## src/rtl/param_paritysel_demux.sv

```systemverilog
// Parity-select demux: one valid/ready input stream steered by sel[0] into two
// independent output FIFOs (even -> A, odd -> B). Optional stats: PARITYSEL_DEMUX_STATS_EN.

module paritysel_fifo #(
  parameter int WIDTH = 8,
  parameter int DEPTH = 4
) (
  input  logic             clk,
  input  logic             rst,
  input  logic             push,
  input  logic [WIDTH-1:0] wdata,
  input  logic             pop,
  output logic             valid,
  output logic             full,
  output logic [WIDTH-1:0] rdata
);
  localparam int PTR_W = $clog2(DEPTH);
  localparam logic [PTR_W:0] FULL_CNT = (PTR_W+1)'(DEPTH);

  logic [WIDTH-1:0] mem [DEPTH];
  logic [PTR_W-1:0] wr_ptr, rd_ptr;
  logic [PTR_W:0]   count;
  logic             do_push, do_pop;

  assign valid   = (count != '0);
  assign full    = (count == FULL_CNT);
  assign do_push = push && !full;
  assign do_pop  = pop && valid;
  assign rdata   = valid ? mem[rd_ptr] : '0;

  always_ff @(posedge clk) begin
    if (rst) begin
      wr_ptr <= '0;
      rd_ptr <= '0;
      count  <= '0;
    end else begin
      if (do_push) wr_ptr <= wr_ptr + PTR_W'(1);
      if (do_pop)  rd_ptr <= rd_ptr + PTR_W'(1);
      case ({do_push, do_pop})
        2'b10:   count <= count + (PTR_W+1)'(1);
        2'b01:   count <= count - (PTR_W+1)'(1);
        default: count <= count;
      endcase
    end
  end

  // NOTE: storage is deliberately left out of reset; an empty FIFO masks it to 0
  // at rdata, and keeping it reset-free lets synthesis map it onto plain RAM/regs.
  always_ff @(posedge clk) begin
    if (do_push) mem[wr_ptr] <= wdata;
  end
endmodule

module param_paritysel_demux #(
  parameter int WIDTH   = 8,
  parameter int T_WIDTH = WIDTH - 1,
  parameter int DEPTH   = 4
) (
  input  logic             clk,
  input  logic             rst,
  input  logic [3:0]       sel,
  input  logic             in_valid,
  output logic             in_ready,
  input  logic [T_WIDTH:0] data_in,
  output logic             a_valid,
  input  logic             a_ready,
  output logic [T_WIDTH:0] data_out_a,
  output logic             b_valid,
  input  logic             b_ready,
  output logic [T_WIDTH:0] data_out_b
`ifdef PARITYSEL_DEMUX_STATS_EN
  ,
  output logic [15:0]      cnt_a,
  output logic [15:0]      cnt_b,
  output logic             stall_seen
`endif
);
  logic full_a, full_b;
  logic push_a, push_b;
  logic unused_sel;

  // Only the parity bit routes; the upper select bits are intentionally ignored.
  assign unused_sel = ^sel[3:1];

  assign in_ready = sel[0] ? !full_b : !full_a;
  assign push_a   = in_valid && in_ready && !sel[0];
  assign push_b   = in_valid && in_ready &&  sel[0];

  paritysel_fifo #(.WIDTH(T_WIDTH + 1), .DEPTH(DEPTH)) u_fifo_a (
    .clk   (clk),
    .rst   (rst),
    .push  (push_a),
    .wdata (data_in),
    .pop   (a_ready),
    .valid (a_valid),
    .full  (full_a),
    .rdata (data_out_a)
  );

  paritysel_fifo #(.WIDTH(T_WIDTH + 1), .DEPTH(DEPTH)) u_fifo_b (
    .clk   (clk),
    .rst   (rst),
    .push  (push_b),
    .wdata (data_in),
    .pop   (b_ready),
    .valid (b_valid),
    .full  (full_b),
    .rdata (data_out_b)
  );

`ifdef PARITYSEL_DEMUX_STATS_EN
  always_ff @(posedge clk) begin
    if (rst) begin
      cnt_a      <= '0;
      cnt_b      <= '0;
      stall_seen <= 1'b0;
    end else begin
      if (push_a) cnt_a <= cnt_a + 16'd1;
      if (push_b) cnt_b <= cnt_b + 16'd1;
      if (in_valid && !in_ready) stall_seen <= 1'b1;
    end
  end
`endif
endmodule

```

## config.mk

```make
export PLATFORM = ihp-sg13g2
export DESIGN_NAME = param_paritysel_demux
export DESIGN_NICKNAME = d
export VERILOG_FILES = /design/src/rtl/param_paritysel_demux.sv
export SDC_FILE = /design/constraint.sdc
export NUM_CORES = 1
export LEC_CHECK = 0
export BUFFER_PORTS_ARGS = -buffer_cell sg13g2_buf_2
export CORE_MARGIN = 24
export CORE_UTILIZATION = 45
export CTS_CLUSTER_DIAMETER = 60
export DETAILED_ROUTE_END_ITERATION = 7
export PLACE_DENSITY = 0.7
export SETUP_SLACK_MARGIN = 0.4
export SKIP_CTS_REPAIR_TIMING = 1
export SLEW_MARGIN = 20
export SYNTH_ARGS = -nofsm -noshare
export SYNTH_HDL_FRONTEND = slang
export SYNTH_SLANG_ARGS = --single-unit
```

## constraint.sdc

```tcl
create_clock -name clk -period 1.85 [get_ports clk]
set_clock_uncertainty 0.2 [all_clocks]
set_input_delay 0.0925 -clock clk [delete_from_list [all_inputs] [get_ports clk]]
set_output_delay 0.0925 -clock clk [all_outputs]
set_load 0.01 [all_outputs]
```

==> metrics.yaml, run 1 <==
worstSetupPathType: "primary input to flop"
comb_power_share_pct: 9.7
switching_power_mw: 0.720
die-area_um2: 29800
cts_root_buf: "buf_4"
clock_latency_ns: 0.33
gp_congestion: 0.472
initial_core_util_pct: 46.5
grt_max_degree: 17
via_per_inst: 5.33
slew_headroom_pct: 88.9
fmax_mhz: 720
p_leak_nw: 449
synth_largest_area_cell: "dfrbpq_1"
syn_avg_cell_area_um2: 24.4
syn2layout_area_growth_pct: 24.7
core_area_um2: 15000
drt_wl_total_um: 10900
synth_flop_cell: "dfrbpq_1"
grt_pass1_vias: 2585
place_hpwl_um: 7670
wl_per_cell_um: 24.0
htree_levels: 4
crit_fanout: 7
violations: "max-fanout violations"
grt_pass1_wl_um: 16500
grt_setup_unrepaired: "no"
first_iter_violations: 115
maxCapViolations: 0
crit_path_end_kind: "flop"
final_layout_size_suffix_gt1_share_pct: 15.9
antenna_found_initial: 0
antenna_cells: 0
swShare_pct: 16.1
wl_metal3_um: 4640
fin_crit_sh_pct: 75.1
antenna_left: 0
p_per_area_nw_per_um2: 514
ys.warnings.count: 1
io_pins: 36
synth.distinct_cells: 34
drv_fanout: 1
synthCells: 287
setup_violations: 0
crit_arrival_ns: 1.37
drv_slew: 0
hold_violations: 0
grt_util_all_layers_pct: 5.03
grt_overflow: 0
rows: 32
layout.nets: 458
power_frac_seq_pct: 64.9
place_area_um2: 7790
startpoint_type: "primary input"
dr_total_vias: 2415
synth_top_area_share_pct: 57.4
drcViolationCount: 0
fin_area_um2: 8730
die_width_um: 173
highest_layer: "Metal4"
crit_required_ns: 1.84
fin_tns_setup_ns: 0
tightest_slew_ns: 0.278
ys_seq_elements: 82
synth.cell_area_um2: 7000
final_core_util_pct: 58.0
peakVddDrop_mv: 8.50
drt-metal2-wl_um: 6070
yosysMostFrequentCell: "dfrbpq_1"
fp.dieH_um: 173
tap_cells: 0
holdCritPathClass: "primary input to flop"
cts_tree: "done"
layout_min_cycle_time_ns: 1.39
synthTopCellsByCount: "dfrbpq_1, mux2_1, and2_1, mux4_1, nor2_1"
ys_top_cells_by_area: "dfrbpq_1, mux2_1, mux4_1"
clk_pin_slew_ns: 0.03
port_buffers: 32
ys_seq_area_share_pct: 57.4
p_clk_share_pct: 25.5
cts_buffers: 17
wl_metal4_um: 152
outcome: "finished with violations"
intPower_mw: 3.76
clockBufferDepth: 2
dr.pass1.iters: 4
clock-sinks: 82
==> layout make-up <==
cell class | count | area, um^2
multi-input combinational | 180 | 2760
sequential | 82 | 4030
fill | 772 | 6310
inverter | 8 | 43.5
timing repair buffer | 70 | 836
clock inverter | 14 | 76.2
tie | 82 | 595
clock buffer | 17 | 392
==> critical path, cell delays in order <==
cell and delay, ns:
dlygate4sd3_1 0.36, buf_2 0.11, nand2b_1 0.14, nor2_1 0.10, dlygate4sd3_1 0.40, a21oi_1 0.07
nor4_1 0.11
==> metal layers <==
metal / vias to the layer above / GRT usage, %
Metal2: 1043 / 12.7
Metal5: - / 0
Metal3: 24 / 7.96
Metal1: 1348 / -
Metal4: 0 / 0.0460
==> cell families (layout without fill, tap and decap cells) <==
kind of cell              count (synthesis)  after routing  synth area share (%)
DFF                                      82             82                  57.4
muxes                                    80             80                  25.3
and+or+nand+nor                          73             73                  9.85
buffers and inverters                    24            109                  3.11
AOI/OAI and AO/OA                        21             21                  3.01
xor gates and xnor gates                  6              6                  1.24
other                                     1             82                 0.104
==> sequential cells by signal, summed over array words and instances (netlist names), named ones only <==
register,cells
u_fifo_a.count,3
u_fifo_a.mem,32
u_fifo_a.rd_ptr,2
u_fifo_a.wr_ptr,2
u_fifo_b.count,3
u_fifo_b.mem,32
u_fifo_b.rd_ptr,2
u_fifo_b.wr_ptr,2
==> stage by stage <==
step	worst slack (ns)	instances	total power, mW	hold WS, ns
after floorplan	0.577	368	3.21	-0.0548
final	0.461	453	4.48	0.0773
after global routing	0.388	453	4.65	0.0495
after CTS	0.192	427	4.48	-0.302
after detailed placement	0.218	396	3.33	0.0481
after global placement	0.243	396	3.31	0.0507
==> path summary, 6_finish.rpt <==
kind	from	end	slack (ns)	cells after the start
hold / removal	rst	u_fifo_a.count[0]$_SDFFE_PP0P_	0.08	3
setup reg to reg	u_fifo_a.count[0]$_SDFFE_PP0P_	u_fifo_a.mem[3][3]$_DFFE_PP_	0.49	6
hold reg to reg	u_fifo_a.mem[3][6]$_DFFE_PP_	u_fifo_a.mem[3][6]$_DFFE_PP_	0.12	1
setup / recovery	sel[0]	u_fifo_a.count[2]$_SDFFE_PP0P_	0.46	7
==> power groups by stage <==
stage,Clock (mW),Combinational (mW),Sequential [mW]
4_1_cts,1.17,0.393,2.92
3_5_place_dp,0,0.389,2.94
5_1_grt,1.25,0.474,2.93
2_1_floorplan,0,0.321,2.89
6_report,1.14,0.433,2.91
3_3_place_gp,0,0.380,2.93
==> layout by cell type (no fill, tap or decap), types with 6 or more instances in the layout <==
master,netlist,layout
buf_1,6,12
buf_2,6,35
nor2_1,14,14
mux2_1,64,64
and2_1,17,17
dfrbpq_1,82,77
dlygate4sd3_1,0,15
o21ai_1,6,6
buf_8,2,17
a21oi_1,11,11
buf_4,2,6
inv_1,8,22
nand3_1,8,8
nand2_1,7,7
mux4_1,16,16
tiehi,1,82
(Power assumes the default switching activity.)
==> run 2: changes to the inputs <==
--- a/config.mk
+++ b/config.mk
@@ -5,12 +5,13 @@
 export SDC_FILE = /design/constraint.sdc
 export NUM_CORES = 1
 export LEC_CHECK = 0
+export ABC_AREA = 1
 export BUFFER_PORTS_ARGS = -buffer_cell sg13g2_buf_2
 export CORE_MARGIN = 24
 export CORE_UTILIZATION = 45
 export CTS_CLUSTER_DIAMETER = 60
 export DETAILED_ROUTE_END_ITERATION = 7
-export PLACE_DENSITY = 0.7
+export PLACE_DENSITY = 0.72
 export SETUP_SLACK_MARGIN = 0.4
 export SKIP_CTS_REPAIR_TIMING = 1
 export SLEW_MARGIN = 20
==> constraint.sdc (replaced) <==
create_clock -name clk -period 1.2 [get_ports clk]
set_clock_uncertainty 0.2 [all_clocks]
set_input_delay 0.06 -clock clk [delete_from_list [all_inputs] [get_ports clk]]
set_output_delay 0.06 -clock clk [all_outputs]
set_load 0.01 [all_outputs]
==> run 2 against run 1 <==
The flow finishes with violations (negative hold slack, max-fanout violations, negative setup slack). Critical path depth unchanged. Critical path type is now flop to output pin. Critical endpoint is now data_out_a[3]. Count of clock-buffer cells in the layout stayed put. Synthesized area is 2.4% higher. Via count is 46% higher.
==> metrics.yaml, run 2 <==
clockBufferDepth: 2  # unchanged
synth-simple-area-share_pct: 21.5  # +12 points
wl_per_cell_um: 22.4  # -6.5%
io_pins: 36  # unchanged
cpMostUsedCell: "buf_2"
violations: "negative hold slack, max-fanout violations, negative setup slack"
drt-metal2-wl_um: 8520  # +40%
clk_pin_slew_ns: 0.03  # about the same
grt_max_degree: 17  # unchanged
crit_chain: "nor2_2, buf_2, nand2_2, buf_8, inv_8, a21oi_2, buf_2"
highest_layer: "Metal5"
hold_violations: 15  # +15
power_mw: 9.53  # +110%
synthCells: 454  # +58%
layout_min_cycle_time_ns: 1.30
crit_fanout: 8  # +1
ys.warnings.count: 1  # unchanged
clock_latency_ns: 0.33  # about the same
initial_core_util_pct: 47.1  # +0.55 points
crit_arrival_ns: 1.04  # -0.33 ns
die_width_um: 174  # +0.85%
wl_metal3_um: 5950  # +28%
crit_required_ns: 0.94  # -0.90 ns
worst_slack_ns: -0.104  # -0.566 ns
place_area_um2: 8630  # +11%
fp.dieH_um: 174  # +0.85%
antenna_found_initial: 0  # unchanged
via_per_inst: 5.31  # -0.31%
final_layout_size_suffix_gt1_share_pct: 38.1  # +22 points
maxCapViolations: 0  # unchanged
first_iter_violations: 246  # +110%
syn_avg_cell_area_um2: 15.8  # -35%
port_buffers: 32  # unchanged
holdCritPathClass: "primary input to flop"
cts_buffers: 17  # unchanged
fin_area_um2: 10200  # +17%
syn2layout_area_growth_pct: 43.0
setup_violations: 81  # +81
crit_path_end_kind: "output pin"
synth_top_area_share_pct: 56.1  # -1.3 points
startpoint_type: "flop"
rows: 32  # unchanged
tightest_slew_ns: 0.293  # +0.0149 ns
synth_comb_area_leader: "simple AND/OR/NAND/NOR gates"
dr_total_vias: 3529  # +46%
grt_setup_unrepaired: "yes"
startpoint: "u_fifo_a.count[0]$_SDFFE_PP0P_"
htree_levels: 4  # unchanged
peakVddDrop_mv: 13.9  # +64%
dr.pass1.iters: 4  # unchanged
worstSetupPathType: "flop to output pin"
synth_largest_area_cell: "dfrbpq_1"
synth_xor_area_share_pct: 0.608  # -0.64 points
antenna_cells: 0  # unchanged
synth.area.mux_share_pct: 0  # -25 points
antenna_left: 0  # unchanged
ys_top_cells_by_area: "dfrbpq_1, o21ai_1, nand2_1"
cts_root_buf: "buf_4"
ys_seq_elements: 82  # unchanged
drv_slew: 0  # unchanged
gp_congestion: 0.509  # +7.8%
drt_wl_total_um: 14900  # +37%
core_area_um2: 15200  # +1.2%
synthTopCellsByCount: "dfrbpq_1, nand2_1, o21ai_1, a21oi_1, inv_1"
grt_util_all_layers_pct: 6.11  # +1.1 points
clock-sinks: 82  # unchanged
p_leak_nw: 391  # -13%
grt_pass1_wl_um: 21400  # +30%
cts_tree: "done"
crit_slowest_cell: "dfrbpq_2"
synth-compound-area-share_pct: 14.9  # +12 points
reg2reg_from: "u_fifo_a.count[2]$_SDFFE_PP0P_"
min_from: "b_ready"
grt_overflow: 0  # unchanged
slew_headroom_pct: 88.3  # -0.59 points
layout.nets: 669  # +46%
fin_crit_sh_pct: 109
p_per_area_nw_per_um2: 930  # +81%
ys_seq_area_share_pct: 56.1  # -1.3 points
hold_ws_ns: -0.157  # -0.235 ns
die-area_um2: 30300  # +1.7%
cpPeakStageDelay_ns: 0.19  # -0.21 ns
place_hpwl_um: 10400  # +36%
drv_fanout: 1  # unchanged
synth.distinct_cells: 24  # -29%
wl_metal4_um: 387  # +150%
outcome: "finished with violations"
synth_flop_cell: "dfrbpq_1"
drcViolationCount: 0  # unchanged
grt_pass1_vias: 3458  # +34%
tap_cells: 0  # unchanged
synth.cell_area_um2: 7170  # +2.4%
layout_commonest_cell: "tiehi"
fmax_mhz: 767
yosysMostFrequentCell: "dfrbpq_1"
final_cell_mix: "tiehi, dfrbpq_1, o21ai_1"
top_regs: "u_fifo_a.mem (32), u_fifo_b.mem (32)"
run 2: worst max-delay path, delay by kind of cell, from the launching register on:
kind | cells | cell delay, ns
buf+inv | 4 | 0.34
flops | 1 | 0.19
simple gates | 2 | 0.15
compound gates | 1 | 0.04
run 2: path summary, 6_finish.rpt:
| kind | end | slack (ns) | depth (start not counted) |
|---|---|---|---|
| max | data_out_a[3] | -0.10 | 7 |
| min | flop | -0.16 | 5 |
| max reg2reg | u_fifo_b.mem[2][0]$_DFFE_PP_ | -0.10 | 11 |
| min reg2reg | u_fifo_b.mem[3][0]$_DFFE_PP_ | 0.09 | 2 |
run 2: per-layer routing:
metal	vias to the layer above	GRT usage, %
Metal3	81	9.45
Metal2	1554	15.7
Metal1	1886	-
Metal5	-	0
Metal4	8	0
run 2: layout make-up:
cell class / instances / area, um^2
flip-flops and latches: 82 / 4030
tie cells: 82 / 595
clock inverters: 14 / 76.2
repair buffers: 117 / 1600
multi-input cells: 304 / 3190
clock buffers: 17 / 392
fillers: 741 / 4960
inverters: 48 / 357
run 2: kinds of logic (layout without fill, tap and decap cells):
| family | after synthesis | count (layout) |
|---|---|---|
| other cells | 1 | 82 |
| compound gates | 118 | 118 |
| buf+inv | 67 | 196 |
| xor+xnor | 3 | 3 |
| simple gates | 183 | 183 |
| flops | 82 | 82 |
run 2: power by group:
| group | internal [mW] | switching (mW) |
|---|---|---|
| combinational | 1.26 | 1.46 |
| clock | 1.04 | 0.732 |
| sequential | 4.77 | 0.272 |
| total | 7.07 | 2.46 |
run 2: metrics by stage:
step	utilization, %	setup slack, ns	cells	setup TNS (ns)	hold WS (ns)
2_1_floorplan	-	0.000183	535	0	-0.0837
3_3_place_gp	56.8	-0.0322	607	-0.311	0.0352
3_5_place_dp	56.8	-0.0544	607	-1.52	0.0404
4_1_cts	59.8	-0.267	638	-6.49	-0.314
5_1_grt	67.4	-0.177	664	-10.50	-0.171
6_report	67.4	-0.104	664	-4.54	-0.157
==> run 3: changes to the inputs <==
--- a/config.mk
+++ b/config.mk
@@ -8,10 +8,11 @@
 export ABC_AREA = 1
 export BUFFER_PORTS_ARGS = -buffer_cell sg13g2_buf_2
 export CORE_MARGIN = 24
-export CORE_UTILIZATION = 45
+export CORE_UTILIZATION = 53
 export CTS_CLUSTER_DIAMETER = 60
+export CTS_CLUSTER_SIZE = 7
 export DETAILED_ROUTE_END_ITERATION = 7
-export PLACE_DENSITY = 0.72
+export PLACE_DENSITY = 0.83
 export SETUP_SLACK_MARGIN = 0.4
 export SKIP_CTS_REPAIR_TIMING = 1
 export SLEW_MARGIN = 20
==> run 3 against run 2 <==
The flow still finishes with violations (negative hold slack, max-fanout violations, negative setup slack). Non-clock buffer count fell by 4. Worst setup slack got worse by 0.053 ns. Worst hold slack got worse by 0.0044 ns. Utilization rose by 9.6 points. Sequential share of layout area rose by 0.43 points.
==> metrics.yaml, run 3 (same netlist as run 2, synthesis figures left out) <==
fp.dieH_um: 164  # -5.7%
top_regs: "u_fifo_a.mem (32), u_fifo_b.mem (32)"
drt_wl_total_um: 16000  # +7.3%
clk_pin_slew_ns: 0.04  # about the same
grt_overflow: 0  # unchanged
grt_util_all_layers_pct: 7.19  # +1.1 points
peakVddDrop_mv: 10.5  # -25%
grt_setup_unrepaired: "yes"
clock-sinks: 82  # unchanged
first_iter_violations: 252  # +2.4%
fmax_mhz: 737  # -3.9%
antenna_left: 0  # unchanged
setup_violations: 88  # +8.6%
crit_fanout: 8  # unchanged
tap_cells: 0  # unchanged
p_clk_share_pct: 18.3  # -0.3 points
maxCapViolations: 0  # unchanged
cpMostUsedCell: "buf_2"
core_area_um2: 13200  # -13%
swShare_pct: 26.6  # +0.74 points
drcViolationCount: 0  # unchanged
intPower_mw: 7.16  # +1.3%
violations: "negative hold slack, max-fanout violations, negative setup slack"
crit_chain: "nor2_2, buf_2, nand2_2, buf_8, inv_16, a21oi_2, buf_2"
crit_path_end_kind: "output pin"
htree_levels: 4  # unchanged
grt_max_degree: 17  # unchanged
layout_commonest_cell: "tiehi"
layout.nets: 665  # -0.60%
gp_congestion: 0.475  # -6.6%
switching_power_mw: 2.59  # +5.3%
p_leak_nw: 279  # -29%
port_buffers: 32  # unchanged
rows: 30  # -6.3%
final_layout_size_suffix_gt1_share_pct: 36.9  # -1.2 points
die_width_um: 164  # -5.7%
outcome: "finished with violations"
antenna_found_initial: 0  # unchanged
crit_slowest_cell: "dfrbpq_2"
via_per_inst: 5.59  # +5.1%
drv_slew: 0  # unchanged
cts_root_buf: "buf_4"
final_cell_mix: "tiehi, dfrbpq_1, o21ai_1"
clock_latency_ns: 0.34  # about the same
hold_ws_ns: -0.162  # -0.00439 ns
power_frac_seq_pct: 51.9  # -1.0 points
layout_min_cycle_time_ns: 1.36  # +0.0531 ns
antenna_cells: 0  # unchanged
io_pins: 36  # unchanged
dr_total_vias: 3692  # +4.6%
holdCritPathClass: "primary input to flop"
worstSetupPathType: "flop to output pin"
fin_tns_setup_ns: -6.82  # -2.28 ns
drv_fanout: 1  # unchanged
worst_slack_ns: -0.158  # -0.0531 ns
clockBufferDepth: 2  # unchanged
place_hpwl_um: 10600  # +1.5%
initial_core_util_pct: 54.4  # +7.3 points
slew_headroom_pct: 89.1  # +0.81 points
crit_required_ns: 0.94  # about the same
dr.pass1.iters: 5  # +1
cpPeakStageDelay_ns: 0.19  # about the same
p_per_area_nw_per_um2: 962  # +3.4%
grt_pass1_wl_um: 21800  # +2.1%
tightest_slew_ns: 0.273  # -0.0202 ns
cts_tree: "done"
grt_pass1_vias: 3470  # +0.35%
die-area_um2: 27000  # -11%
syn2layout_area_growth_pct: 41.5
cts_buffers: 17  # unchanged
wl_per_cell_um: 24.1  # +7.8%
hold_violations: 17  # +2
comb_power_share_pct: 29.7  # +1.2 points
fin_crit_sh_pct: 113  # +4.4 points
startpoint_type: "flop"
crit_arrival_ns: 1.10  # +0.06 ns
[run 3: cell count changes in the layout (fill, tap and decap cells not counted), sizes merged]
| cell | before | now |
|---|---|---|
| buf | 125 | 122 |
[run 3: critical path: cells and delay by family, from the launching register on]
kind            cells  cell delay [ns]
simple gates        2             0.18
flops               1             0.19
compound gates      1             0.03
buf+inv             4             0.36
[run 3: per-layer routing]
metal / share of wire (%) / wire [um] / track usage (%)
Metal5: 0 / 0 / 0
Metal4: 6.0 / 954 / 0
Metal3: 39 / 6150 / 10.8
Metal2: 55 / 8850 / 18.9
[run 3: worst paths after layout]
check | start | to | slack [ns] | depth (start not counted)
hold reg to reg | u_fifo_b.mem[3][1]$_DFFE_PP_ | u_fifo_b.mem[3][1]$_DFFE_PP_ | 0.09 | 2
hold / removal | b_ready | u_fifo_b.rd_ptr[0]$_SDFFE_PP0P_ | -0.16 | 5
setup / recovery | u_fifo_b.count[1]$_SDFFE_PP0P_ | data_out_b[5] | -0.16 | 7
setup reg to reg | u_fifo_b.count[0]$_SDFFE_PP0P_ | u_fifo_b.mem[2][3]$_DFFE_PP_ | -0.14 | 8
[run 3: metrics by stage]
stage	setup WS, ns	total power [mW]	area (um^2)	std cells	util [%]
3_3_place_gp	-0.0122	7.13	8590	602	65.2
6_report	-0.158	9.75	10100	661	77.0
5_1_grt	-0.217	10.2	10100	661	77.0
4_1_cts	-0.315	9.04	9060	634	68.8
2_1_floorplan	0.000183	6.65	8310	535	-
3_5_place_dp	-0.0659	7.26	8590	602	65.2
[run 3: power groups by stage]
stage	Combinational, mW	Sequential (mW)	Clock, mW
final	2.90	5.06	1.79
after global placement	2.11	5.03	0
after CTS	2.22	5.02	1.80
after global routing	3.14	5.11	1.94
after detailed placement	2.20	5.06	0
after floorplan	1.68	4.97	0
[run 3: cell type report]
class                      count  area [um^2]
clock buffer                  18          399
clock inverter                14         76.2
fill                         508         3030
inverter                      48          379
multi-input combinational    304         3180
sequential                    82         4030
tie                           82          595
timing repair buffer         113         1480
